The PDK used here is ASAP7 with modified .lib files: the timing, capacitance and power values were changed, while the .lef, .gds and wire RC files are unchanged. All results below are for the modified .lib, and differ from what the original PDK gives.

File: src/rtl/vga_pkg.sv
// Shared VGA definitions: state codes, display modes and
// bus timing defaults used by both the VGA block and its masters.
package vga_pkg;

  localparam int RD_HOLD_DEF = 4;
  localparam int WR_HOLD_DEF = 6;
  localparam int RECOVER_DEF = 2;

  typedef enum logic [1:0] {
    MODE_TEXT    = 2'd0,
    MODE_320X200 = 2'd1,
    MODE_320X400 = 2'd2,
    MODE_640X200 = 2'd3
  } vga_mode_e;

  localparam logic [1:0] ST_IDLE = 2'd0;
  localparam logic [1:0] ST_REQ  = 2'd1;
  localparam logic [1:0] ST_XFER = 2'd2;
  localparam logic [1:0] ST_DONE = 2'd3;

  localparam logic [2:0] PH_IDLE  = 3'd0;
  localparam logic [2:0] PH_SETUP = 3'd1;
  localparam logic [2:0] PH_RD    = 3'd2;
  localparam logic [2:0] PH_WR    = 3'd3;
  localparam logic [2:0] PH_REC   = 3'd4;

endpackage

File: src/rtl/vga_blit_master_if.sv
// VGA memory port plus HOLD/HLDA request pair, as seen
// by a bus initiator (master) and the VGA/arbiter side (slave).
interface vga_blit_master_if #(
  parameter int ADDR_W = 17
);

  logic              bus_req;
  logic              bus_gnt;
  logic              _vga_mem;
  logic [ADDR_W-1:0] bus_addr;
  logic              _rd;
  logic              _wr;
  logic              _bhe;
  logic              rdy;
  logic [15:0]       data_in;
  logic [15:0]       data_out;
  logic              data_oe;

  modport master (
    output bus_req, _vga_mem, bus_addr,
    output _rd, _wr, _bhe, data_out, data_oe,
    input  bus_gnt, rdy, data_in
  );

  modport slave (
    input  bus_req, _vga_mem, bus_addr,
    input  _rd, _wr, _bhe, data_out, data_oe,
    output bus_gnt, rdy, data_in
  );

endinterface

File: src/rtl/vga_bus_access.sv
// One VGA word access: SETUP, strobe held until rdy has been
// stable long enough, then RECOVER idle cycles to re-arm the slave.
module vga_bus_access
  import vga_pkg::*;
#(
  parameter int ADDR_W  = 17,
  parameter int RD_HOLD = RD_HOLD_DEF,
  parameter int WR_HOLD = WR_HOLD_DEF,
  parameter int RECOVER = RECOVER_DEF
) (
  input  logic              clock,
  input  logic              reset,
  input  logic              go,
  input  logic              go_rd,
  input  logic [ADDR_W-1:0] go_addr,
  input  logic [15:0]       go_wdata,
  input  logic              rdy,
  input  logic [15:0]       data_in,
  output logic              wr_fin,
  output logic              fin,
  output logic [15:0]       rdata,
  output logic              vga_mem_n,
  output logic              rd_n,
  output logic              wr_n,
  output logic              bhe_n,
  output logic [ADDR_W-1:0] addr,
  output logic [15:0]       wdata,
  output logic              data_oe
);

  localparam logic [7:0] RD_T  = 8'(RD_HOLD - 1);
  localparam logic [7:0] WR_T  = 8'(WR_HOLD - 1);
  localparam logic [7:0] REC_T = 8'(RECOVER - 1);
  localparam logic [ADDR_W-1:0] EVEN = ~ADDR_W'(1);

  logic [2:0] ph;
  logic [1:0] rdy_q;
  logic       rdy_s;
  logic       is_rd;
  logic [7:0] cnt;
  logic [7:0] rec_cnt;
  logic       oe_rec;
  logic       rd_hit;
  logic       take;
  logic       in_acc;

  assign rdy_s  = rdy_q[1];
  assign rd_hit = (ph == PH_RD) && rdy_s && (cnt == RD_T);
  assign wr_fin = (ph == PH_WR) && rdy_s && (cnt == WR_T);
  assign fin    = (ph == PH_REC) && (rec_cnt == REC_T);
  assign take   = go && ((ph == PH_IDLE) || fin);

  assign in_acc = (ph == PH_SETUP) || (ph == PH_RD)
               || (ph == PH_WR);

  assign vga_mem_n = !in_acc;
  assign bhe_n     = !in_acc;
  assign rd_n      = !(ph == PH_RD);
  assign wr_n      = !(ph == PH_WR);
  assign data_oe   = ((ph == PH_SETUP) && !is_rd)
                  || (ph == PH_WR) || oe_rec;

  // rdy comes from the VGA clock domain: two-flop sync
  always_ff @(posedge clock) begin
    if (reset) rdy_q <= 2'b00;
    else       rdy_q <= {rdy_q[0], rdy};
  end

  // access phase sequencing and hold counter
  always_ff @(posedge clock) begin
    if (reset) begin
      ph      <= PH_IDLE;
      is_rd   <= 1'b0;
      cnt     <= 8'd0;
      rec_cnt <= 8'd0;
      oe_rec  <= 1'b0;
      addr    <= '0;
      wdata   <= '0;
      rdata   <= '0;
    end else begin
      oe_rec <= wr_fin;
      if (take) begin
        addr  <= go_addr & EVEN;
        wdata <= go_wdata;
        is_rd <= go_rd;
      end
      unique case (ph)
        PH_IDLE: begin
          if (go) ph <= PH_SETUP;
        end
        PH_SETUP: begin
          cnt <= 8'd0;
          ph  <= is_rd ? PH_RD : PH_WR;
        end
        PH_RD: begin
          if (rd_hit) begin
            rdata   <= data_in;
            rec_cnt <= 8'd0;
            ph      <= PH_REC;
          end else begin
            cnt <= rdy_s ? cnt + 8'd1 : 8'd0;
          end
        end
        PH_WR: begin
          if (wr_fin) begin
            rec_cnt <= 8'd0;
            ph      <= PH_REC;
          end else begin
            cnt <= rdy_s ? cnt + 8'd1 : 8'd0;
          end
        end
        PH_REC: begin
          if (fin) ph <= go ? PH_SETUP : PH_IDLE;
          else     rec_cnt <= rec_cnt + 8'd1;
        end
        default: ph <= PH_IDLE;
      endcase
    end
  end

endmodule

File: src/rtl/vga_blit_master.sv
// Fill/copy engine mastering the VGA memory port: owns operands,
// word count and bus request; vga_bus_access runs each access.
module vga_blit_master
  import vga_pkg::*;
#(
  parameter int ADDR_W  = 17,
  parameter int LEN_W   = 16,
  parameter int RD_HOLD = RD_HOLD_DEF,
  parameter int WR_HOLD = WR_HOLD_DEF,
  parameter int RECOVER = RECOVER_DEF
) (
  input  logic              clock,
  input  logic              reset,
  input  logic              start,
  input  logic              copy_mode,
  input  logic [ADDR_W-1:0] src_addr,
  input  logic [ADDR_W-1:0] dst_addr,
  input  logic [LEN_W-1:0]  len,
  input  logic [15:0]       fill_val,
  input  logic              abort,
  output logic              busy,
  output logic              done,
  vga_blit_master_if.master bus
);

  localparam logic [ADDR_W-1:0] EVEN = ~ADDR_W'(1);
  localparam logic [ADDR_W-1:0] STEP = ADDR_W'(2);

  logic [1:0]        state;
  logic [1:0]        gnt_q;
  logic              gnt_s;
  logic              req;
  logic              copy_l;
  logic              abort_l;
  logic              pend_wr;
  logic [ADDR_W-1:0] src;
  logic [ADDR_W-1:0] dst;
  logic [LEN_W-1:0]  remain;
  logic [15:0]       fill_l;

  logic              go;
  logic              go_rd;
  logic [ADDR_W-1:0] go_addr;
  logic              wr_fin;
  logic              fin;
  logic [15:0]       rdata;

  assign gnt_s       = gnt_q[1];
  assign bus.bus_req = req;

  vga_bus_access #(
    .ADDR_W  (ADDR_W),
    .RD_HOLD (RD_HOLD),
    .WR_HOLD (WR_HOLD),
    .RECOVER (RECOVER)
  ) u_acc (
    .clock     (clock),
    .reset     (reset),
    .go        (go),
    .go_rd     (go_rd),
    .go_addr   (go_addr),
    .go_wdata  (copy_l ? rdata : fill_l),
    .rdy       (bus.rdy),
    .data_in   (bus.data_in),
    .wr_fin    (wr_fin),
    .fin       (fin),
    .rdata     (rdata),
    .vga_mem_n (bus._vga_mem),
    .rd_n      (bus._rd),
    .wr_n      (bus._wr),
    .bhe_n     (bus._bhe),
    .addr      (bus.bus_addr),
    .wdata     (bus.data_out),
    .data_oe   (bus.data_oe)
  );

  // next access launch: pending copy write always goes first
  always_comb begin
    go      = 1'b0;
    go_rd   = 1'b0;
    go_addr = dst;
    unique case (state)
      ST_REQ: begin
        if (gnt_s && !abort_l) begin
          go      = 1'b1;
          go_rd   = copy_l;
          go_addr = copy_l ? src : dst;
        end
      end
      ST_XFER: begin
        if (fin) begin
          if (pend_wr) begin
            go = 1'b1;
          end else if (remain != '0 && !abort_l && gnt_s) begin
            go      = 1'b1;
            go_rd   = copy_l;
            go_addr = copy_l ? src : dst;
          end
        end
      end
      default: ;
    endcase
  end

  // HLDA is asynchronous: two-flop sync
  always_ff @(posedge clock) begin
    if (reset) gnt_q <= 2'b00;
    else       gnt_q <= {gnt_q[0], bus.bus_gnt};
  end

  // transfer control, operands and word count
  always_ff @(posedge clock) begin
    if (reset) begin
      state   <= ST_IDLE;
      busy    <= 1'b0;
      done    <= 1'b0;
      req     <= 1'b0;
      copy_l  <= 1'b0;
      abort_l <= 1'b0;
      pend_wr <= 1'b0;
      src     <= '0;
      dst     <= '0;
      remain  <= '0;
      fill_l  <= '0;
    end else begin
      done <= 1'b0;
      if (go) pend_wr <= go_rd;
      if (busy && abort) abort_l <= 1'b1;
      unique case (state)
        ST_IDLE: begin
          abort_l <= 1'b0;
          if (start) begin
            if (len != '0) begin
              copy_l <= copy_mode;
              src    <= src_addr & EVEN;
              dst    <= dst_addr & EVEN;
              remain <= len;
              fill_l <= fill_val;
              busy   <= 1'b1;
              req    <= 1'b1;
              state  <= ST_REQ;
            end else begin
              done <= 1'b1;
            end
          end
        end
        ST_REQ: begin
          if (abort_l)    state <= ST_DONE;
          else if (gnt_s) state <= ST_XFER;
        end
        ST_XFER: begin
          if (wr_fin) begin
            remain <= remain - LEN_W'(1);
            src    <= src + STEP;
            dst    <= dst + STEP;
          end
          if (fin && !pend_wr && !go) begin
            state <= (remain == '0 || abort_l)
                   ? ST_DONE : ST_REQ;
          end
        end
        ST_DONE: begin
          req     <= 1'b0;
          busy    <= 1'b0;
          done    <= 1'b1;
          abort_l <= 1'b0;
          state   <= ST_IDLE;
        end
        default: state <= ST_IDLE;
      endcase
    end
  end

endmodule

File: src/flat_wrapper.sv
// flat-port wrapper written by rule: the top's interface ports become plain ports
module vga_blit_master_flat import vga_pkg::*;
#(
  parameter int ADDR_W  = 17,
  parameter int LEN_W   = 16,
  parameter int RD_HOLD = RD_HOLD_DEF,
  parameter int WR_HOLD = WR_HOLD_DEF,
  parameter int RECOVER = RECOVER_DEF
)
  (clock, reset, start, copy_mode, src_addr, dst_addr, len, fill_val, abort, busy, done, bus_bus_req, bus__vga_mem, bus_bus_addr, bus__rd, bus__wr, bus__bhe, bus_data_out, bus_data_oe, bus_bus_gnt, bus_rdy, bus_data_in);
  vga_blit_master_if #(.ADDR_W(ADDR_W)) bus_i ();
  input  logic clock;
  input  logic reset;
  input  logic start;
  input  logic copy_mode;
  input  logic [ADDR_W-1:0] src_addr;
  input  logic [ADDR_W-1:0] dst_addr;
  input  logic [LEN_W-1:0] len;
  input  logic [15:0] fill_val;
  input  logic abort;
  output logic busy;
  output logic done;
  output wire logic [$bits(bus_i.bus_req)-1:0] bus_bus_req;
  output wire logic [$bits(bus_i._vga_mem)-1:0] bus__vga_mem;
  output wire logic [$bits(bus_i.bus_addr)-1:0] bus_bus_addr;
  output wire logic [$bits(bus_i._rd)-1:0] bus__rd;
  output wire logic [$bits(bus_i._wr)-1:0] bus__wr;
  output wire logic [$bits(bus_i._bhe)-1:0] bus__bhe;
  output wire logic [$bits(bus_i.data_out)-1:0] bus_data_out;
  output wire logic [$bits(bus_i.data_oe)-1:0] bus_data_oe;
  input wire logic [$bits(bus_i.bus_gnt)-1:0] bus_bus_gnt;
  input wire logic [$bits(bus_i.rdy)-1:0] bus_rdy;
  input wire logic [$bits(bus_i.data_in)-1:0] bus_data_in;
  assign bus_bus_req = bus_i.bus_req;
  assign bus__vga_mem = bus_i._vga_mem;
  assign bus_bus_addr = bus_i.bus_addr;
  assign bus__rd = bus_i._rd;
  assign bus__wr = bus_i._wr;
  assign bus__bhe = bus_i._bhe;
  assign bus_data_out = bus_i.data_out;
  assign bus_data_oe = bus_i.data_oe;
  assign bus_i.bus_gnt = bus_bus_gnt;
  assign bus_i.rdy = bus_rdy;
  assign bus_i.data_in = bus_data_in;
  vga_blit_master #(.ADDR_W(ADDR_W), .LEN_W(LEN_W), .RD_HOLD(RD_HOLD), .WR_HOLD(WR_HOLD), .RECOVER(RECOVER)) u_core (.clock(clock), .reset(reset), .start(start), .copy_mode(copy_mode), .src_addr(src_addr), .dst_addr(dst_addr), .len(len), .fill_val(fill_val), .abort(abort), .busy(busy), .done(done), .bus(bus_i));
endmodule
File: config.mk
export PLATFORM = asap7
export DESIGN_NAME = vga_blit_master_flat
export DESIGN_NICKNAME = d
export VERILOG_FILES = /design/src/rtl/vga_pkg.sv /design/src/rtl/vga_blit_master_if.sv /design/src/rtl/vga_bus_access.sv /design/src/rtl/vga_blit_master.sv /design/src/flat_wrapper.sv
export SDC_FILE = /design/constraint.sdc
export NUM_CORES = 1
export LEC_CHECK = 0
export BC_NLDM_LIB_FILES = /design/modified/asap7sc7p5t_AO_RVT_FF_nldm_211120.lib /design/modified/asap7sc7p5t_INVBUF_RVT_FF_nldm_220122.lib /design/modified/asap7sc7p5t_OA_RVT_FF_nldm_211120.lib /design/modified/asap7sc7p5t_SIMPLE_RVT_FF_nldm_211120.lib /design/modified/asap7sc7p5t_SEQ_RVT_FF_nldm_220123.lib
export BUFFER_PORTS_ARGS = -buffer_cell BUFx2_ASAP7_75t_R
export CORE_ASPECT_RATIO = 0.9
export CORE_MARGIN = 1
export CORE_UTILIZATION = 51
export CORNER = BC
export DETAILED_ROUTE_END_ITERATION = 7
export PLACE_DENSITY = 0.74
export SLEW_MARGIN = 10
export SYNTH_ARGS = -nofsm -noshare
export SYNTH_HDL_FRONTEND = slang
export SYNTH_HIERARCHICAL = 1
export SYNTH_MINIMUM_KEEP_SIZE = 0
export SYNTH_SLANG_ARGS = --single-unit
export TNS_END_PERCENT = 50
File: constraint.sdc
# times in ps, capacitances in fF
create_clock -name clock -period 1060 [get_ports clock]
set_input_delay 212 -clock clock [delete_from_list [all_inputs] [get_ports clock]]
set_output_delay 212 -clock clock [all_outputs]
set_load 10 [all_outputs]
File: asap7_excerpts/config.mk
# Some lines of asap7/config.mk
# The design's config.mk overrides what is set with ?=.
export DONT_USE_CELLS          = *x1p*_ASAP7* *xp*_ASAP7*
export DONT_USE_CELLS          += SDF* ICG*
export IO_PLACER_H             ?= M4
export IO_PLACER_V             ?= M5
export MIN_ROUTING_LAYER       ?= M2
export MIN_CLK_ROUTING_LAYER   ?= M4
export MAX_ROUTING_LAYER       ?= M7
File: asap7_excerpts/tech.lef
# Some lines of asap7/lef/asap7_tech_1x_201209.lef
LAYER M2
  TYPE ROUTING ;
  DIRECTION HORIZONTAL ;
  WIDTH 0.018 ;
  PITCH 0.045 0.036 ;
END M2
LAYER M3
  TYPE ROUTING ;
  DIRECTION VERTICAL ;
  PITCH 0.036 ;
  WIDTH 0.018 ;
END M3
LAYER M4
  TYPE ROUTING ;
  DIRECTION HORIZONTAL ;
  PITCH 0.048 ;
  WIDTH 0.024 ;
END M4
LAYER M5
  TYPE ROUTING ;
  DIRECTION VERTICAL ;
  PITCH 0.048 ;
  WIDTH 0.024 ;
END M5
LAYER M6
  TYPE ROUTING ;
  DIRECTION HORIZONTAL ;
  PITCH 0.064 ;
  WIDTH 0.032 ;
END M6
LAYER M7
  TYPE ROUTING ;
  DIRECTION VERTICAL ;
  PITCH 0.064 ;
  WIDTH 0.032 ;
  TYPE ROUTING ;
  DIRECTION VERTICAL ;
END M7
# Some lines of asap7/lef/asap7sc7p5t_28_R_1x_220121a.lef
SITE asap7sc7p5t
  CLASS CORE ;
  SIZE 0.054 BY 0.270 ;
END asap7sc7p5t
File: asap7_excerpts/setRC.tcl
# Some lines of asap7/setRC.tcl
# Resistance in kohm and capacitance in fF, per um of wire. Final timing uses extracted values instead.
set_layer_rc -layer M2 -resistance 4.62311E-02 -capacitance 1.84542E-01
set_layer_rc -layer M3 -resistance 3.63251E-02 -capacitance 1.53955E-01
set_layer_rc -layer M4 -resistance 2.03083E-02 -capacitance 1.89434E-01
set_layer_rc -layer M5 -resistance 1.93005E-02 -capacitance 1.71593E-01
set_layer_rc -layer M6 -resistance 1.18619E-02 -capacitance 1.76146E-01
set_layer_rc -layer M7 -resistance 1.25311E-02 -capacitance 1.47030E-01
set_wire_rc -signal -resistance 3.23151E-02 -capacitance 1.73323E-01
set_wire_rc -clock -resistance 5.13971E-02 -capacitance 1.44549E-01
File: asap7_excerpts/modified/cells.lib
/* modified .lib: these are not the original PDK's values */
/* An excerpt, not the whole library; the values are the modified ones that the flow read. Cells:
   for some kinds of gate, the type with the most instances after synthesis (run 1). It also covers
   part of the worst setup path after synthesis (run 1). Some of that path's arcs have their delay
   table, with only the index points near the path's slews and loads. Of an arc's conditions, only
   those that set its delay on the path are kept. The other tables are samples, cut to their first
   index points. All files have the units and conditions of the first. Other cells, attributes and
   tables are omitted. */
/* /design/modified/asap7sc7p5t_AO_RVT_FF_nldm_211120.lib (modified) */
library (asap7sc7p5t_AO_RVT_FF_nldm_211120) {
  delay_model : table_lookup;
  capacitive_load_unit (1,ff);
  leakage_power_unit : "1pW";
  time_unit : "1ps";
  voltage_unit : "1V";
  nom_voltage : 0.77;
  lu_table_template (delay_template_7x7_x1) {
    variable_1 : input_net_transition;
    variable_2 : total_output_net_capacitance;
  }
  cell (AO21x1_ASAP7_75t_R) {
    area : 0.08748;
    leakage_power () {
      value : 54.13;
    }
    pin (Y) {
      direction : output;
      function : "(A1 * A2) + (B)";
      max_capacitance : 46.08;
      timing () {
        related_pin : "A1";
        timing_sense : positive_unate;
        timing_type : combinational;
        cell_rise (delay_template_7x7_x1) {
          index_1 ("5, 10, 20");
          index_2 ("0.72, 1.44");
          values ( \
            "13.7822, 16.3247", \
            "14.7635, 17.3102", \
            "16.3883, 18.9815" \
          );
        }
      }
    }
    pin (A1) {
      direction : input;
      capacitance : 0.719209;
    }
    pin (A2) {
      direction : input;
      capacitance : 0.735641;
    }
    pin (B) {
      direction : input;
      capacitance : 0.735977;
    }
  }
}
/* /design/modified/asap7sc7p5t_INVBUF_RVT_FF_nldm_220122.lib (modified) */
library (asap7sc7p5t_INVBUF_RVT_FF_nldm_211120) {
  lu_table_template (delay_template_7x7_x1) {
    variable_1 : input_net_transition;
    variable_2 : total_output_net_capacitance;
  }
  cell (BUFx12f_ASAP7_75t_R) {
    area : 0.26244;
    pin (Y) {
      direction : output;
      function : "A";
      max_capacitance : 368.64;
      timing () {
        related_pin : "A";
        timing_sense : positive_unate;
        timing_type : combinational;
        cell_rise (delay_template_7x7_x1) {
          index_1 ("20, 40");
          index_2 ("5.76, 11.52, 23.04");
          values ( \
            "23.5097, 26.306, 31.1122", \
            "28.5906, 31.4333, 36.3207" \
          );
        }
      }
    }
    pin (A) {
      direction : input;
      capacitance : 3.20015;
    }
  }
  cell (BUFx2_ASAP7_75t_R) {
    area : 0.0729;
    leakage_power () {
      value : 73.9318;
    }
    pin (Y) {
      direction : output;
      function : "A";
      max_capacitance : 92.16;
    }
    pin (A) {
      direction : input;
      capacitance : 0.709762;
    }
  }
  cell (BUFx6f_ASAP7_75t_R) {
    area : 0.1458;
    pin (Y) {
      direction : output;
      function : "A";
      max_capacitance : 184.32;
      timing () {
        related_pin : "A";
        timing_sense : positive_unate;
        timing_type : combinational;
        cell_rise (delay_template_7x7_x1) {
          index_1 ("20, 40, 80");
          index_2 ("5.76, 11.52, 23.04");
          values ( \
            "25.3301, 29.6878, 37.7721", \
            "30.5766, 35.0435, 43.1249", \
            "37.4434, 42.0594, 50.1535" \
          );
        }
      }
    }
    pin (A) {
      direction : input;
      capacitance : 1.63979;
    }
  }
  cell (INVx1_ASAP7_75t_R) {
    area : 0.04374;
    leakage_power () {
      value : 19.5697;
    }
    pin (Y) {
      direction : output;
      function : "!A";
      max_capacitance : 46.08;
      timing () {
        related_pin : "A";
        timing_sense : negative_unate;
        timing_type : combinational;
        cell_rise (delay_template_7x7_x1) {
          index_1 ("5, 10, 20");
          index_2 ("0.72, 1.44");
          values ( \
            "5.40546, 7.46082", \
            "6.94372, 9.21103", \
            "9.12066, 12.1323" \
          );
        }
      }
    }
    pin (A) {
      direction : input;
      capacitance : 0.806785;
    }
  }
}
/* /design/modified/asap7sc7p5t_OA_RVT_FF_nldm_211120.lib (modified) */
library (asap7sc7p5t_OA_RVT_FF_nldm_211120) {
  lu_table_template (delay_template_7x7_x1) {
    variable_1 : input_net_transition;
    variable_2 : total_output_net_capacitance;
  }
  power_lut_template (power_template_7x7_x1) {
    variable_1 : input_transition_time;
    variable_2 : total_output_net_capacitance;
  }
  cell (OA211x2_ASAP7_75t_R) {
    area : 0.11664;
    leakage_power () {
      value : 97.7843;
    }
    pin (Y) {
      direction : output;
      function : "(A1 * B * C) + (A2 * B * C)";
      max_capacitance : 92.16;
      timing () {
        related_pin : "B";
        timing_sense : positive_unate;
        timing_type : combinational;
        when : "(A1 * A2 * C)";
        cell_fall (delay_template_7x7_x1) {
          index_1 ("5, 10, 20");
          index_2 ("1.44, 2.88, 5.76");
          values ( \
            "47.8176, 53.2011, 61.7528", \
            "50.7789, 56.1563, 64.7276", \
            "56.6277, 62.0128, 70.5875" \
          );
        }
      }
      internal_power () {
        related_pin : "C";
        when : "(!A1 * A2 * B)";
        rise_power (power_template_7x7_x1) {
          index_1 ("5, 10");
          index_2 ("1.44, 2.88");
          values ( \
            "0.343457, 0.352435", \
            "0.340272, 0.348947" \
          );
        }
      }
    }
    pin (A1) {
      direction : input;
      capacitance : 0.784691;
    }
    pin (A2) {
      direction : input;
      capacitance : 0.827108;
    }
    pin (B) {
      direction : input;
      capacitance : 0.633675;
    }
    pin (C) {
      direction : input;
      capacitance : 0.648528;
    }
  }
  cell (OAI21x1_ASAP7_75t_R) {
    area : 0.11664;
    pin (Y) {
      direction : output;
      function : "(!A1 * !A2) + (!B)";
      max_capacitance : 46.08;
      timing () {
        related_pin : "A1";
        timing_sense : negative_unate;
        timing_type : combinational;
        cell_rise (delay_template_7x7_x1) {
          index_1 ("20, 40");
          index_2 ("1.44, 2.88, 5.76");
          values ( \
            "26.1323, 33.5805, 47.3744", \
            "33.8326, 43.3922, 59.524" \
          );
        }
      }
    }
    pin (A1) {
      direction : input;
      capacitance : 1.79685;
    }
    pin (A2) {
      direction : input;
      capacitance : 1.56443;
    }
    pin (B) {
      direction : input;
      capacitance : 1.99939;
    }
  }
}
/* /design/modified/asap7sc7p5t_SIMPLE_RVT_FF_nldm_211120.lib (modified) */
library (asap7sc7p5t_SIMPLE_RVT_FF_nldm_250407) {
  lu_table_template (delay_template_7x7) {
    variable_1 : input_net_transition;
    variable_2 : total_output_net_capacitance;
  }
  power_lut_template (power_template_7x7) {
    variable_1 : input_transition_time;
    variable_2 : total_output_net_capacitance;
  }
  cell (AND3x1_ASAP7_75t_R) {
    area : 0.08748;
    cell_leakage_power : 52.8755;
    leakage_power () {
      value : 52.8755;
    }
    pin (Y) {
      direction : output;
      function : "(A * B * C)";
      max_capacitance : 46.08;
      timing () {
        related_pin : "A";
        timing_sense : positive_unate;
        timing_type : combinational;
        cell_rise (delay_template_7x7) {
          index_1 ("5, 10, 20");
          index_2 ("0.72, 1.44");
          values ( \
            "17.4775, 20.318", \
            "18.8708, 21.6956", \
            "21.6328, 24.4724" \
          );
        }
      }
    }
    pin (A) {
      direction : input;
      capacitance : 0.966917;
    }
    pin (B) {
      direction : input;
      capacitance : 0.906422;
    }
    pin (C) {
      direction : input;
      capacitance : 0.955217;
    }
  }
  cell (NAND2x1_ASAP7_75t_R) {
    area : 0.08748;
    cell_leakage_power : 51.8462;
    leakage_power () {
      value : 51.8462;
    }
    pin (Y) {
      direction : output;
      function : "(!A) + (!B)";
      max_capacitance : 46.08;
      timing () {
        related_pin : "B";
        timing_sense : negative_unate;
        timing_type : combinational;
        cell_fall (delay_template_7x7) {
          index_1 ("5, 10, 20");
          index_2 ("0.72, 1.44");
          values ( \
            "7.92421, 10.311", \
            "9.69478, 12.5531", \
            "11.7413, 15.5355" \
          );
        }
      }
      internal_power () {
        related_pin : "B";
        rise_power (power_template_7x7) {
          index_1 ("5, 10, 20");
          index_2 ("0.72, 1.44, 2.88");
          values ( \
            "0.303021, 0.3313, 0.357174", \
            "0.276373, 0.300908, 0.329445", \
            "0.266952, 0.28163, 0.301321" \
          );
        }
      }
    }
    pin (A) {
      direction : input;
      capacitance : 1.2732;
    }
    pin (B) {
      direction : input;
      capacitance : 1.27505;
    }
  }
  cell (NOR2x1_ASAP7_75t_R) {
    area : 0.08748;
    cell_leakage_power : 42.6618;
    leakage_power () {
      value : 42.6618;
    }
    pin (Y) {
      direction : output;
      function : "(!A * !B)";
      max_capacitance : 46.08;
      timing () {
        related_pin : "A";
        timing_sense : negative_unate;
        timing_type : combinational;
        cell_rise (delay_template_7x7) {
          index_1 ("5, 10");
          index_2 ("0.72, 1.44, 2.88");
          values ( \
            "7.75681, 9.91643, 14.1404", \
            "9.1501, 11.3786, 15.6237" \
          );
        }
      }
    }
    pin (A) {
      direction : input;
      capacitance : 1.44896;
    }
    pin (B) {
      direction : input;
      capacitance : 1.46857;
    }
  }
  cell (OR3x1_ASAP7_75t_R) {
    area : 0.08748;
    cell_leakage_power : 68.4383;
    leakage_power () {
      value : 68.4383;
    }
    pin (Y) {
      direction : output;
      function : "(A) + (B) + (C)";
      max_capacitance : 46.08;
    }
    pin (A) {
      direction : input;
      capacitance : 0.980543;
    }
    pin (B) {
      direction : input;
      capacitance : 0.919781;
    }
    pin (C) {
      direction : input;
      capacitance : 0.969402;
    }
  }
  cell (OR4x1_ASAP7_75t_R) {
    area : 0.10206;
    pin (Y) {
      direction : output;
      function : "(A) + (B) + (C) + (D)";
      max_capacitance : 46.08;
      timing () {
        related_pin : "D";
        timing_sense : positive_unate;
        timing_type : combinational;
        cell_fall (delay_template_7x7) {
          index_1 ("5, 10");
          index_2 ("0.72, 1.44");
          values ( \
            "36.4327, 40.5478", \
            "37.5695, 41.6816" \
          );
        }
      }
    }
    pin (A) {
      direction : input;
      capacitance : 0.985395;
    }
    pin (B) {
      direction : input;
      capacitance : 0.920467;
    }
    pin (C) {
      direction : input;
      capacitance : 0.918501;
    }
    pin (D) {
      direction : input;
      capacitance : 0.945664;
    }
  }
  cell (OR5x2_ASAP7_75t_R) {
    area : 0.13122;
    pin (Y) {
      direction : output;
      function : "(A) + (B) + (C) + (D) + (E)";
      max_capacitance : 92.16;
      timing () {
        related_pin : "E";
        timing_sense : positive_unate;
        timing_type : combinational;
        cell_fall (delay_template_7x7) {
          index_1 ("10, 20");
          index_2 ("2.88, 5.76");
          values ( \
            "61.793, 69.9719", \
            "63.8491, 72.0365" \
          );
        }
      }
    }
    pin (A) {
      direction : input;
      capacitance : 0.850894;
    }
    pin (B) {
      direction : input;
      capacitance : 0.783814;
    }
    pin (C) {
      direction : input;
      capacitance : 0.780831;
    }
    pin (D) {
      direction : input;
      capacitance : 0.780645;
    }
    pin (E) {
      direction : input;
      capacitance : 0.843604;
    }
  }
  cell (TIELOx1_ASAP7_75t_R) {
    area : 0.04374;
    cell_leakage_power : 1.10459;
    leakage_power () {
      value : 1.10459;
    }
    pin (L) {
      direction : output;
      function : "0";
    }
  }
  cell (XNOR2x2_ASAP7_75t_R) {
    area : 0.16038;
    cell_leakage_power : 180.607;
    leakage_power () {
      value : 180.607;
    }
    pin (Y) {
      direction : output;
      function : "(A * B) + (!A * !B)";
      max_capacitance : 92.16;
      timing () {
        related_pin : "A";
        timing_sense : non_unate;
        timing_type : combinational;
        cell_rise (delay_template_7x7) {
          index_1 ("5, 10, 20");
          index_2 ("1.44, 2.88, 5.76");
          values ( \
            "23.0162, 25.533, 30.0516", \
            "24.2987, 26.8215, 31.3355", \
            "26.5433, 29.0629, 33.5886" \
          );
        }
      }
    }
    pin (A) {
      direction : input;
      capacitance : 1.09306;
    }
    pin (B) {
      direction : input;
      capacitance : 1.02448;
    }
  }
}
/* /design/modified/asap7sc7p5t_SEQ_RVT_FF_nldm_220123.lib (modified) */
library (asap7sc7p5t_SEQ_RVT_FF_nldm_220123) {
  lu_table_template (delay_template_7x7) {
    variable_1 : input_net_transition;
    variable_2 : total_output_net_capacitance;
  }
  power_lut_template (passive_power_template_7x1) {
    variable_1 : input_transition_time;
  }
  cell (DFFHQNx1_ASAP7_75t_R) {
    area : 0.2916;
    leakage_power () {
      value : 176.317;
    }
    pin (QN) {
      direction : output;
      function : "IQN";
      max_capacitance : 46.08;
      timing () {
        related_pin : "CLK";
        timing_sense : non_unate;
        timing_type : rising_edge;
        cell_rise (delay_template_7x7) {
          index_1 ("5, 10, 20");
          index_2 ("0.72, 1.44, 2.88");
          values ( \
            "46.2442, 50.8081, 58.2701", \
            "48.3991, 52.9084, 60.3789", \
            "51.9116, 56.4783, 63.9389" \
          );
        }
      }
    }
    pin (CLK) {
      direction : input;
      capacitance : 0.772575;
      internal_power () {
        when : "(!D * !QN)";
        fall_power (passive_power_template_7x1) {
          index_1 ("5, 10");
          values ( \
            "0.70074, 0.695084" \
          );
        }
      }
    }
    pin (D) {
      direction : input;
      capacitance : 0.919598;
    }
    ff (IQN,IQNN) {
      clocked_on : "CLK";
      next_state : "!D";
    }
  }
}
(results with the modified .lib)
[Word-level counts from Yosys, hierarchy flattened]
Index checks and enable logic that the tools add are counted.
Storage, ports and cells
  register bits: 146
  input bits: 89
  output and inout bits: 41
Operators by class
  add/subtract/negate cells: 5
  eq/ne operators: 22
  multiplexer cells: 57
  reductions and logical operators: 44
Operator list (number)
  2-to-1 mux 17 bit: 11
  case mux 17 bit (2 select lines): 3
  2-to-1 mux 16 bit: 4
  2-to-1 mux 8 bit: 6
  case mux 8 bit (3 select lines): 2
  adder 17 x 2 -> 17 bit, second input constant: 2
  case mux 16 bit (2 select lines): 1
  nonzero test 16 bit: 2
  adder 8 x 1 -> 8 bit, second input constant: 2
  zero test 16 bit: 1
  AND reduction 4 bit: 4
  subtractor 16 x 1 -> 16 bit, second input constant: 1
  case mux 3 bit (5 select lines): 1
  2-to-1 mux 1 bit: 14
  != test 2 bit, second input constant: 7
  logical AND 1 bit: 13
  2-to-1 mux 2 bit: 6
  2-to-1 mux 3 bit: 4
  AND reduction 3 bit: 3
  equality test 8 x 1 -> 1 bit, second input constant: 1
  equality test 8 x 2 -> 1 bit, second input constant: 1
  equality test 8 x 3 -> 1 bit, second input constant: 1
  != test 2 x 1 -> 1 bit, second input constant: 4
  case mux 1 bit (2 select lines): 4
  other kinds (15): 30

[Logic depth before layout (Yosys ltp)]
Gate-level depths: netlist (run 1).
  depth after elaboration: 11
  depth in mapped cells: 14
  mapped depth without buffers: 11

[Hierarchy]
Netlist (run 1), hierarchy kept.
Modules (own cells, without submodules)
  vga_blit_master: times used 1, cells an instance 598, area each 73.425 um^2, seq. area each 21.287 um^2
  vga_bus_access: times used 1, cells an instance 354, area each 45.388 um^2, seq. area each 20.704 um^2

[Least setup slack after synthesis (run 1)]
OpenSTA, ideal clock, no wires.
  path type: input-to-reg
  start point: in len[3]
  end point: reg u_core.fill_l[15]
  setup time: 17.5 ps
  arrival time: 488.7 ps
  data required time: 1042.5 ps
  setup slack: 553.8 ps
  stages: 7
  buffers on the path: 2
  cells stage by stage: OR4x1 OR5x2 OAI21x1 BUFx6f BUFx12f NAND2x1 OA211x2
Between the ends
  cells in the longest elaborated chain, start to end: 2
RTL lines
  start: declaration: RTL line flat_wrapper.sv:18  | input logic [LEN_W-1:0] len;
  nonzero test 16 bit: RTL line vga_blit_master.sv:133  | if (len != '0) begin
  AND reduction 3 bit (no line)
  end signal: assignment: RTL line vga_blit_master.sv:138  | fill_l <= fill_val;
  end: declaration: RTL line vga_blit_master.sv:39  | logic [15:0] fill_l;
No other way between the ends.
A chain may end at the register's enable or synchronous reset.

[Worst setup path in the final report (run 1)]
  start point: in len[0]
  end point: reg u_core.remain[12]
Between the ends
  cells in the longest elaborated chain, start to end: 3
RTL lines
  nonzero test 16 bit: RTL line vga_blit_master.sv:133
  != test 2 x 1 -> 1 bit (no line)
  AND reduction 4 bit (no line)
  end signal: assignment: RTL line vga_blit_master.sv:137  | remain <= len;
  end signal: assignment: RTL line vga_blit_master.sv:153  | remain <= remain - LEN_W'(1);
  end: declaration: RTL line vga_blit_master.sv:38  | logic [LEN_W-1:0] remain;
No other way between the ends.

[The excerpt's cells in the synthesized netlist (run 1)]
Cells by type
  DFFHQNx1: number 144, area of all instances 41.990 um^2
  NAND2x1: number 100, area of all instances 8.748 um^2
  INVx1: number 96, area of all instances 4.199 um^2
  OA211x2: number 84, area of all instances 9.798 um^2
  BUFx2: number 66, area of all instances 4.811 um^2
  AO21x1: number 49, area of all instances 4.287 um^2
  NOR2x1: number 47, area of all instances 4.112 um^2
  AND3x1: number 43, area of all instances 3.762 um^2
  OAI21x1: number 31, area of all instances 3.616 um^2
  OR3x1: number 31, area of all instances 2.712 um^2
  OR4x1: number 21, area of all instances 2.143 um^2
  BUFx6f: number 4, area of all instances 0.583 um^2
  XNOR2x2: number 2, area of all instances 0.321 um^2
  TIELOx1: number 2, area of all instances 0.087 um^2
  BUFx12f: number 1, area of all instances 0.262 um^2
  OR5x2: number 1, area of all instances 0.131 um^2
  other types (27): number 230, area of all instances 27.250 um^2
  all cells: number 952, area of all instances 118.812 um^2

[Slew, load and delay along the worst setup path after synthesis (run 1)]
OpenSTA, ideal clock, no wires.
Launch
  path type: input-to-reg
  arrival at the input port: 212.0 ps
Arcs
  OR4x1: timing arc D to Y, edge in and out fall to fall, input transition 0.0 ps, load 0.84 fF, arc delay 36.0 ps
  OR5x2: timing arc E to Y, edge in and out fall to fall, input transition 15.1 ps, load 4.91 fF, arc delay 68.6 ps
  OAI21x1: timing arc A1 to Y, edge in and out fall to rise, input transition 33.5 ps, load 3.77 fF, arc delay 44.9 ps
  BUFx6f: timing arc A to Y, edge in and out rise to rise, input transition 61.1 ps, load 10.30 fF, arc delay 37.8 ps
  BUFx12f: timing arc A to Y, edge in and out rise to rise, input transition 22.4 ps, load 12.21 fF, arc delay 27.2 ps
  NAND2x1: timing arc B to Y, edge in and out rise to fall, input transition 16.6 ps, load 0.62 fF, arc delay 10.6 ps
  OA211x2: timing arc B to Y, edge in and out fall to fall, input transition 14.7 ps, load 0.92 fF, arc delay 51.6 ps
End of the path
  arrival time: 488.7 ps
  data required time: 1042.5 ps
  setup slack: 553.8 ps

(results with the modified .lib)
==> impl_metrics.json, run 1 <==
{
  "outcome": "finished, final reports clean",
  "number_of_global_route_vias_before_repair": 8237,
  "netlist_instances": 952,
  "power_density_mw_per_mm2": 6050,
  "dp.final_hpwl_mm": 1.72,
  "final_period_minus_worst_setup_slack_ps": 632,
  "grt_setup_unrepaired": "no",
  "finalMaxSlewViolations": 0,
  "timing.critical_path.from_type": "input port",
  "grt_total_usage": 0.105,
  "design.portCount": 130,
  "finalWeightedCongestion": 0.556,
  "grt.overflow.total": 0,
  "insertedDiodeCount": 0,
  "routedWlPerCell_um": 2.27,
  "layout.cells.non_filler": 1138,
  "yosys.cell_types.count": 43,
  "synth.yosys.warnings": 34,
  "post_synth_instance_area_um2": 119,
  "tritoncts": "done",
  "cp.required_ps": 1155,
  "slew-limit-headroom": 0.0918,
  "postCtsSetupBuffers": 0,
  "detail_route.vias_per_cell": 8.02,
  "clkLatencyLatePin_ps": 110,
  "post_cts.resized_instances": 0,
  "floorplan.core_area_um2": 230,
  "detailed_place.area_um2": 125,
  "timing.clock.skew_ps": 9.77,
  "synth_largest_type_area_fraction": 0.353,
  "clkSinkCount": 144,
  "seq_area_frac_synth": 0.353,
  "drt_wl_total_mm": 2.59,
  "power_switching_uw": 328,
  "area_of_all_placed_cells_without_fillers_um2": 132,
  "die_h_um": 16.5,
  "placement.io_buffers": 126,
  "p_seq_frac": 0.340,
  "comb_power_share": 0.338,
  "timing.final.hold_violations": 0,
  "worst_slew_pin_slew_ps": 291,
  "ir_drop_v": 0.00290,
  "clk_transition_reported_paths_ps": 26,
  "critical_path_arrival_ps": 727,
  "placed_cells_incl_taps": 1106,
  "leakage_nw": 73.6,
  "max_clock_freq_mhz": 1580,
  "first_pass_iters": 4,
  "report.final.setup_viol": 0,
  "critical_path_class": "in2reg",
  "cts_max_path_buffers": 2,
  "path_class_of_the_lowest_slack_min_delay_path": "reg2reg",
  "netlist.top_cell.by_area": "DFFHQNx1_ASAP7_75t_R",
  "ctsRootBufferMaster": "BUFx4_ASAP7_75t_R",
  "tns_ps": 0,
  "synth-main-ff-cell": "DFFHQNx1_ASAP7_75t_R",
  "layout-drive-gt1-share": 0.328,
  "placementRows": 53,
  "internal_power_of_the_cells_uw": 474,
  "critical_path.max_fanout": 75,
  "drcViolationCount": 0,
  "critical_path.endpoint_type": "flop",
  "timing.final.crit_share": 0.597,
  "power.share.clock": 0.322,
  "remaining_number_of_nets_flagged_by_the_antenna_check_after_routing": 0,
  "die_width_um": 18.1,
  "cts-buffers-inserted": 17,
  "maxCapViolCount": 0,
  "floorplan.initialDensity": 0.518,
  "h_tree_levels": 4,
  "swShare": 0.409,
  "synthToLayoutAreaGrowth_pct": 11.5,
  "grt_pass1_wl_mm": 4.05,
  "drt_iter0_drc": 337,
  "pin_count_of_the_biggest_net_entering_global_routing": 76,
  "floorplan.die_area_um2": 298,
  "post_synth_main_area_contributors": "DFFHQNx1_ASAP7_75t_R 35%, OA211x2_ASAP7_75t_R 8.2%, NAND2x1_ASAP7_75t_R 7.4%",
  "num-nets-final": 1108,
  "yosys_register_bits": 144,
  "dr_total_vias": 9128,
  "cts-hold-fix-buffers": 0,
  "asyncSetResetFlopFracSynth": 0,
  "syn-mean-instance-area_um2": 0.125
}
## logic make-up (layout without fill, tap and decap cells)
group                  count (synthesis)  in the layout  synth area share
AO/OA/AOI/OAI                        322            322             0.318
AND/OR/NAND/NOR                      298            298             0.229
buffers and inverters                184            265            0.0956
flip-flops                           144            144             0.353
other                                  2              1          0.000736
XOR/XNOR                               2              2           0.00270
## Yosys cell counts (all sizes together) (2+ instances only)
| library cell | n |
|---|---|
| OAI22 | 13 |
| AO22 | 8 |
| OA21 | 39 |
| AND5 | 3 |
| AND3 | 44 |
| TIELO | 2 |
| NAND3 | 3 |
| AND4 | 10 |
| INV | 98 |
| OR4 | 21 |
| AOI211 | 4 |
| OR2 | 8 |
| AOI21 | 31 |
| AND2 | 25 |
| AO221 | 5 |
| OA211 | 84 |
| NAND2 | 100 |
| AOI221 | 13 |
| AOI22 | 3 |
| NOR2 | 47 |
| DFFHQN | 144 |
| AO32 | 38 |
| OR5 | 4 |
| BUF | 86 |
| XNOR2 | 2 |
| AO21 | 50 |
| OA22 | 2 |
| OAI21 | 31 |
| OR3 | 32 |
## power by group through the flow
stage               clock (mW)  combinational [mW]  sequential [mW]
floorplan                    0               0.248            0.270
global placement             0               0.265            0.280
detailed placement           0               0.266            0.281
CTS                      0.259               0.267            0.272
global route             0.267               0.278            0.275
finish                   0.258               0.271            0.273
## layout make-up
class	count	area (um^2)
Tie cell	1	0.0437
Multi-Input combinational cell	622	65.6
Tap cell	106	3.09
Fill cell	1232	97.0
Sequential cell	144	42.0
Clock buffer	17	3.37
Inverter	98	4.36
Clock inverter	15	3.94
Timing Repair Buffer	135	10.0
## per-stage QoR
step / hold slack [ps] / setup WS, ps / utilization / power [mW]
after detailed placement: 48.3 / 369 / 0.545 / 0.547
after global placement: 48.3 / 368 / 0.545 / 0.546
final: 49.1 / 428 / 0.577 / 0.802
after global routing: 50.1 / 432 / 0.577 / 0.820
after CTS: 49.5 / 453 / 0.577 / 0.799
after floorplan: 47.7 / 554 / - / 0.519
## layout by cell type, fill, tap and decap left out, types with 4 or more instances in the layout
cell type / netlist / layout
NAND2x1_ASAP7_75t_R: 100 / 98
BUFx10_ASAP7_75t_R: 0 / 16
OA21x2_ASAP7_75t_R: 39 / 39
AOI211x1_ASAP7_75t_R: 4 / 4
AOI21x1_ASAP7_75t_R: 31 / 31
AND3x1_ASAP7_75t_R: 43 / 43
AO221x1_ASAP7_75t_R: 5 / 5
NOR2x1_ASAP7_75t_R: 47 / 47
AO22x1_ASAP7_75t_R: 8 / 8
OR3x1_ASAP7_75t_R: 31 / 31
AND2x2_ASAP7_75t_R: 25 / 25
AOI221x1_ASAP7_75t_R: 13 / 13
OA211x2_ASAP7_75t_R: 84 / 84
OR4x1_ASAP7_75t_R: 21 / 21
BUFx3_ASAP7_75t_R: 13 / 9
BUFx2_ASAP7_75t_R: 66 / 125
OAI21x1_ASAP7_75t_R: 31 / 31
AND4x1_ASAP7_75t_R: 10 / 10
OR2x2_ASAP7_75t_R: 8 / 8
OAI22x1_ASAP7_75t_R: 13 / 13
AO32x1_ASAP7_75t_R: 38 / 38
CKINVDCx6p67_ASAP7_75t_R: 0 / 4
AO21x1_ASAP7_75t_R: 49 / 49
INVx1_ASAP7_75t_R: 96 / 95
DFFHQNx1_ASAP7_75t_R: 144 / 144
CKINVDCx8_ASAP7_75t_R: 0 / 4
## final timing paths
kind / slack [ps] / end / cells after the start / from
worst max-delay path: 428 / u_core/remain[12]$_SDFFE_PP0P_ / 7 / len[0]
worst min-delay path: 49 / u_core/u_acc/rdy_q[1]$_SDFF_PP0_ / 1 / u_core/u_acc/rdy_q[0]$_SDFF_PP0_
worst max register to register: 444 / u_core/u_acc/addr[1]$_SDFFE_PP0P_ / 6 / u_core/state[1]$_SDFFE_PP0P_
worst min register to register: 49 / u_core/u_acc/rdy_q[1]$_SDFF_PP0_ / 1 / u_core/u_acc/rdy_q[0]$_SDFF_PP0_
## worst max-delay path, stage by stage
cell,delay (ps)
BUFx2_ASAP7_75t_R,21
OR4x1_ASAP7_75t_R,38
OR5x2_ASAP7_75t_R,70
OAI21x1_ASAP7_75t_R,34
BUFx6f_ASAP7_75t_R,62
NAND2x2_ASAP7_75t_R,117
OA211x2_ASAP7_75t_R,107
## state kept, by name (all words and copies together) (netlist names), 3 cells and up
signal and count:
u_core/u_acc/addr 16, u_core/remain 16, u_core/dst 16, u_core/src 16, u_core/u_acc/cnt 8, u_core/u_acc/ph 3, u_core/fill_l 16, u_core/u_acc/rec_cnt 8
u_core/u_acc/wdata 16, u_core/u_acc/rdata 16
## layer usage
layer	wire, um	track usage
M5	81	0.0263
M7	0	0
M2	1080	0.268
M6	0	0
M3	1170	0.189
M4	259	0.0324
(Power assumes the default switching activity.)
==> run 2: changes to the inputs <==
- ABC_AREA: unset -> 1
- PLACE_DENSITY: 0.74 -> 0.76
- clock period: 1060 -> 540 ps (I/O delays scaled with it)
(results with the modified .lib)
==> run 2 against run 1 <==
Utilization shrank 0.54 points. Non-clock buffer count rose by 2. Cell count is 18% higher. Count of clock-buffer cells in the layout did not move. Critical endpoint is now bus_data_oe. Largest cell class unchanged.
==> impl_metrics.json, run 2 <==
{
  "n_fill_cell": 1368,
  "worst_slew_pin_slew_ps": 261,
  "remaining_number_of_nets_flagged_by_the_antenna_check_after_routing": 0,
  "highest-signal-layer": "M5",
  "multi_input_comb_area_um2": 71.3,
  "tritoncts": "done",
  "critical_path_arrival_ps": 343,
  "routed-wl-m3_mm": 1.10,
  "postCtsSetupBuffers": 0,
  "seq_area_frac_synth": 0.325,
  "synth_compound_area_frac": 0.285,
  "floorplan.initialDensity": 0.520,
  "synthToLayoutAreaGrowth_pct": 10.0,
  "synth_xor_area_frac": 0.0211,
  "synth_largest_type_area_fraction": 0.325,
  "placed_cells_incl_taps": 1308,
  "layout.cells.non_filler": 1340,
  "cts_max_path_buffers": 2,
  "leakage_nw": 77.4,
  "number_of_global_route_vias_before_repair": 8331,
  "maxCapViolCount": 0,
  "synth_fa_ha_area_frac": 0,
  "mostFrequentLayoutCell": "INVx1_ASAP7_75t_R",
  "pin_count_of_the_biggest_net_entering_global_routing": 56,
  "floorplan.core_area_um2": 249,
  "ctsRootBufferMaster": "BUFx4_ASAP7_75t_R",
  "timing.clock.skew_ps": 7.95,
  "dr_total_vias": 8896,
  "first_pass_iters": 6,
  "post_cts.resized_instances": 0,
  "setup_slack_ps": 89.0,
  "ir_drop_v": 0.00371,
  "timing.final.hold_violations": 0,
  "yosys.cell_count.top_type": "INVx1_ASAP7_75t_R",
  "timing.final.crit_share": 0.835,
  "synth.yosys.warnings": 34,
  "design.portCount": 130,
  "netlist_instances": 1124,
  "cts-buffers-inserted": 17,
  "max_clock_freq_mhz": 2220,
  "synth_comb_area_leader": "compound AO/OA/AOI/OAI gates",
  "power_density_mw_per_mm2": 11100,
  "floorplan.die_area_um2": 321,
  "critical_path.max_fanout": 7,
  "m4WireLength_um": 200,
  "grt.overflow.total": 0,
  "asyncSetResetFlopFracSynth": 0,
  "grt_setup_unrepaired": "no",
  "outcome": "finished, final reports clean",
  "layout-drive-gt1-share": 0.282,
  "drt_iter0_drc": 219,
  "tns_ps": 0,
  "cp.required_ps": 432,
  "clkLatencyLatePin_ps": 108,
  "grt_pass1_wl_mm": 3.94,
  "die_h_um": 17.1,
  "placement.io_buffers": 126,
  "timing.critical_path.from_type": "flop",
  "dp.final_hpwl_mm": 1.75,
  "syn-mean-instance-area_um2": 0.115,
  "insertedDiodeCount": 0,
  "finalWeightedCongestion": 0.555,
  "yosys_register_bits": 144,
  "most-common-layout-cells": "208 x INVx1_ASAP7_75t_R, 179 x NOR2x1_ASAP7_75t_R, 144 x DFFHQNx1_ASAP7_75t_R, 125 x BUFx2_ASAP7_75t_R, 113 x AO21x1_ASAP7_75t_R",
  "critical_path.endpoint_type": "output pin",
  "report.final.setup_viol": 0,
  "critical_path_class": "reg2out",
  "grt_total_usage": 0.0945,
  "post_synth_main_area_contributors": "DFFHQNx1_ASAP7_75t_R 32%, NOR2x1_ASAP7_75t_R 12%, AOI21x1_ASAP7_75t_R 10%",
  "clkSinkCount": 144,
  "final_period_minus_worst_setup_slack_ps": 451,
  "synth-main-ff-cell": "DFFHQNx1_ASAP7_75t_R",
  "seqCellArea_um2": 42.0,
  "slew-limit-headroom": 0.185,
  "simple_gate_share_of_the_synthesized_area": 0.245,
  "num-nets-final": 1306,
  "finalMaxSlewViolations": 0,
  "clk_transition_reported_paths_ps": 24,
  "drt_wl_total_mm": 2.42,
  "netlist.top_cell.by_area": "DFFHQNx1_ASAP7_75t_R",
  "h_tree_levels": 4,
  "routedWlPerCell_um": 1.80,
  "detail_route.vias_per_cell": 6.64,
  "placementRows": 55,
  "post_synth_instance_area_um2": 129,
  "wl_m2_mm": 1.06,
  "synth.cells.most_frequent": "208 x INVx1_ASAP7_75t_R, 180 x NOR2x1_ASAP7_75t_R, 144 x DFFHQNx1_ASAP7_75t_R",
  "finalCoreUtilization": 0.572,
  "path_class_of_the_lowest_slack_min_delay_path": "in2reg",
  "drcViolationCount": 0,
  "dp_slack_ps": 103,
  "cts-hold-fix-buffers": 0,
  "die_width_um": 18.8,
  "yosys.cell_types.count": 40
}
-- run 2: cell types whose count changed in the layout (fill, tap and decap cells not counted), moves of 64 or more --
cell and delta:
AOI21x1_ASAP7_75t_R +80, NAND2x1_ASAP7_75t_R -74, NOR2x1_ASAP7_75t_R +132, OA211x2_ASAP7_75t_R -84, INVx1_ASAP7_75t_R +113, AO21x1_ASAP7_75t_R +64
-- run 2: worst paths after layout --
check / slack, ps / from / cells past startpoint / endpoint
worst max-delay path: 89 / u_core/u_acc/ph[0]$_SDFFE_PP0P_ / 7 / bus_data_oe
worst min-delay path: 13 / bus_bus_gnt / 2 / u_core/gnt_q[0]$_SDFF_PP0_
worst max register to register: 98 / u_core/state[0]$_SDFFE_PP0P_ / 11 / u_core/u_acc/addr[8]$_SDFFE_PP0P_
worst min register to register: 42 / u_core/u_acc/rdy_q[0]$_SDFF_PP0_ / 1 / u_core/u_acc/rdy_q[1]$_SDFF_PP0_
-- run 2: where the power goes --
group	switching [mW]	internal, mW	leakage [nW]	total (mW)
combinational	0.340	0.257	46.4	0.597
sequential	0.0630	0.455	27.4	0.518
clock	0.253	0.213	3.51	0.466
total	0.656	0.925	77.4	1.58
-- run 2: worst max-delay path, cell delays in order (launching register included) --
cell and delay (ps):
DFFHQNx1_ASAP7_75t_R 89, INVx2_ASAP7_75t_R 27, AND3x1_ASAP7_75t_R 29, AND2x2_ASAP7_75t_R 21
INVx1_ASAP7_75t_R 9, AND3x1_ASAP7_75t_R 14, INVx1_ASAP7_75t_R 7, BUFx2_ASAP7_75t_R 38
-- run 2: stage by stage --
| step | instance area, um^2 | hold slack (ps) | power [mW] |
|---|---|---|---|
| final | 142 | 12.5 | 1.58 |
| after global routing | 142 | 6.88 | 1.62 |
| after CTS | 142 | 9.83 | 1.58 |
| after detailed placement | 137 | 48.1 | 1.13 |
| after global placement | 137 | 47.9 | 1.12 |
| after floorplan | 129 | 47.8 | 1.08 |
-- run 2: layout make-up --
type	count	share of cell area
Multi-Input combinational cell	700	0.502
Sequential cell	144	0.295
Timing Repair Buffer	137	0.0738
Inverter	216	0.0679
Clock buffer	17	0.0237
Tap cell	110	0.0226
Clock inverter	15	0.0144
Tie cell	1	0.000308
-- run 2: per-layer routing --
| layer | GRT usage | up-vias |
|---|---|---|
| M5 | 0.0197 | 0 |
| M7 | 0 | - |
| M3 | 0.175 | 402 |
| M1 | - | 3753 |
| M6 | 0 | 0 |
| M2 | 0.236 | 4670 |
| M4 | 0.0316 | 71 |
-- run 2: kinds of logic (layout without fill, tap and decap cells) --
group / after synthesis / count (layout)
and+or+nand+nor: 347 / 347
xor gates and xnor gates: 17 / 17
DFF: 144 / 144
buffers and inverters: 278 / 385
other: 2 / 1
AOI/OAI and AO/OA: 336 / 336
==> run 3: changes to the inputs <==
- PLACE_DENSITY: 0.76 -> 0.73
- clock period: 540 -> 440 ps (I/O delays scaled with it)
(results with the modified .lib)
==> run 3 against run 2 <==
Sequential cell count stayed put. Count of clock-buffer cells in the layout stayed put. Power is 22% higher. Sequential share of layout area is 0.39 points lower. Setup slack worse by 77 ps. Sequential power is 21% higher. Clock skew is 0.11 ps lower. Design area is 1.4% higher. Largest cell class unchanged.
==> impl_metrics.json, run 3 (same netlist as run 2, synthesis figures left out) <==
{
  "critical_path.endpoint_type": "output pin",
  "report.final.setup_viol": 0,
  "layout-drive-gt1-share": 0.296,
  "remaining_number_of_nets_flagged_by_the_antenna_check_after_routing": 0,
  "die_width_um": 18.8,
  "m4WireLength_um": 200,
  "ctsRootBufferMaster": "BUFx4_ASAP7_75t_R",
  "cts_max_path_buffers": 2,
  "synthToLayoutAreaGrowth_pct": 11.5,
  "timing.critical_path.from_type": "flop",
  "finalCoreUtilization": 0.580,
  "cp.required_ps": 352,
  "h_tree_levels": 4,
  "clk_transition_reported_paths_ps": 24,
  "finalMaxSlewViolations": 0,
  "worst_slew_pin_slew_ps": 173,
  "layout.cells.non_filler": 1362,
  "dr_total_vias": 8940,
  "detailed_place.area_um2": 138,
  "finalWeightedCongestion": 0.545,
  "most-common-layout-cells": "208 x INVx1_ASAP7_75t_R, 180 x NOR2x1_ASAP7_75t_R, 142 x DFFHQNx1_ASAP7_75t_R, 130 x BUFx2_ASAP7_75t_R, 113 x AO21x1_ASAP7_75t_R",
  "swShare": 0.410,
  "design.portCount": 130,
  "mostFrequentLayoutCell": "INVx1_ASAP7_75t_R",
  "comb_power_share": 0.392,
  "tritoncts": "done",
  "tns_ps": 0,
  "floorplan.die_area_um2": 321,
  "routed-wl-m3_mm": 1.06,
  "outcome": "finished, final reports clean",
  "cts-buffers-inserted": 17,
  "critical_path.max_fanout": 5,
  "grt_total_usage": 0.0920,
  "ir_drop_v": 0.00472,
  "leakage_nw": 79.2,
  "grt.overflow.total": 0,
  "insertedDiodeCount": 0,
  "die_h_um": 17.1,
  "placed_cells_incl_taps": 1324,
  "internal_power_of_the_cells_mw": 1.13,
  "drt_iter0_drc": 157,
  "n_fill_cell": 1397,
  "maxCapViolCount": 0,
  "timing.final.hold_violations": 0,
  "power_density_mw_per_mm2": 13400,
  "placementRows": 55,
  "slew-limit-headroom": 0.461,
  "timing.clock.skew_ps": 7.83,
  "clkSinkCount": 144,
  "drcViolationCount": 0,
  "floorplan.initialDensity": 0.520,
  "grt_pass1_wl_mm": 3.84,
  "placement.io_buffers": 126,
  "floorplan.core_area_um2": 249,
  "clkLatencyLatePin_ps": 108,
  "num-nets-final": 1329,
  "power_switching_uw": 790,
  "dp.final_hpwl_mm": 1.77,
  "wl_m2_mm": 1.05,
  "fin_worst_hold_slack_ps": 5.84,
  "max_clock_freq_mhz": 2340,
  "grt_setup_unrepaired": "no",
  "power.share.clock": 0.283,
  "first_pass_iters": 4,
  "final_period_minus_worst_setup_slack_ps": 428,
  "pin_count_of_the_biggest_net_entering_global_routing": 59,
  "p_seq_frac": 0.325,
  "area_of_all_placed_cells_without_fillers_um2": 144,
  "drt_wl_total_mm": 2.37,
  "routedWlPerCell_um": 1.74,
  "number_of_global_route_vias_before_repair": 8225,
  "timing.final.crit_share": 0.972,
  "path_class_of_the_lowest_slack_min_delay_path": "in2reg",
  "critical_path_arrival_ps": 340,
  "critical_path_class": "reg2out",
  "detail_route.vias_per_cell": 6.56
}
run 3: routing by layer:
layer  up-vias  share of wire  track usage
M7           -              0            0
M6           0              0            0
M5           0          0.020       0.0156
M2        4689           0.45        0.229
M1        3798              -            -
M4          59          0.085       0.0336
M3         394           0.45        0.172
run 3: worst paths after layout:
check                                             from                                  to  slack (ps)  depth (start not counted)
hold reg to reg             u_core/gnt_q[0]$_SDFF_PP0_          u_core/gnt_q[1]$_SDFF_PP0_          50                          1
setup / recovery       u_core/u_acc/ph[1]$_SDFFE_PP0P_                         bus_data_oe          12                          7
hold / removal                            dst_addr[15]         u_core/dst[15]$_SDFFE_PP0P_           6                          3
setup reg to reg  u_core/u_acc/rec_cnt[1]$_SDFFE_PP0P_  u_core/u_acc/wdata[1]$_SDFFE_PP0P_          51                         13
run 3: critical path, stage by stage, from the launching register on:
cell	delay, ps
DFFHQNx1_ASAP7_75t_R	71
BUFx3_ASAP7_75t_R	42
AND3x1_ASAP7_75t_R	22
AND2x2_ASAP7_75t_R	21
INVx1_ASAP7_75t_R	9
AND3x1_ASAP7_75t_R	21
INVx1_ASAP7_75t_R	7
BUFx2_ASAP7_75t_R	37
run 3: cell type report:
cell class / count / area [um^2] / share of cell area
clock buffer: 17 / 3.37 / 0.0234
clock inverter: 14 / 1.78 / 0.0123
inverter: 216 / 9.65 / 0.0670
multi-input combinational: 700 / 71.3 / 0.495
sequential: 144 / 42.0 / 0.292
tap: 110 / 3.21 / 0.0223
tie: 1 / 0.0437 / 0.000303
timing repair buffer: 160 / 12.8 / 0.0886
run 3: power groups by stage:
stage	sequential, mW	combinational, mW	clock, mW
after CTS	0.627	0.750	0.549
after global routing	0.630	0.782	0.566
after detailed placement	0.646	0.747	0
final	0.626	0.754	0.545
after floorplan	0.636	0.689	0
after global placement	0.646	0.744	0
run 3: timing repair:
item,4_1_cts,5_1_grt
resized for setup,0,2
setup endpoints to repair,0,1
endpoints found under the hold margin,4,1
setup buffers,0,2
hold buffers,4,1
run 3: per-stage QoR:
stage	setup slack, ps	power (mW)
2_1_floorplan	79.3	1.32
3_3_place_gp	57.1	1.39
3_5_place_dp	57.0	1.39
4_1_cts	0.732	1.93
5_1_grt	0.452	1.98
6_report	12.2	1.92
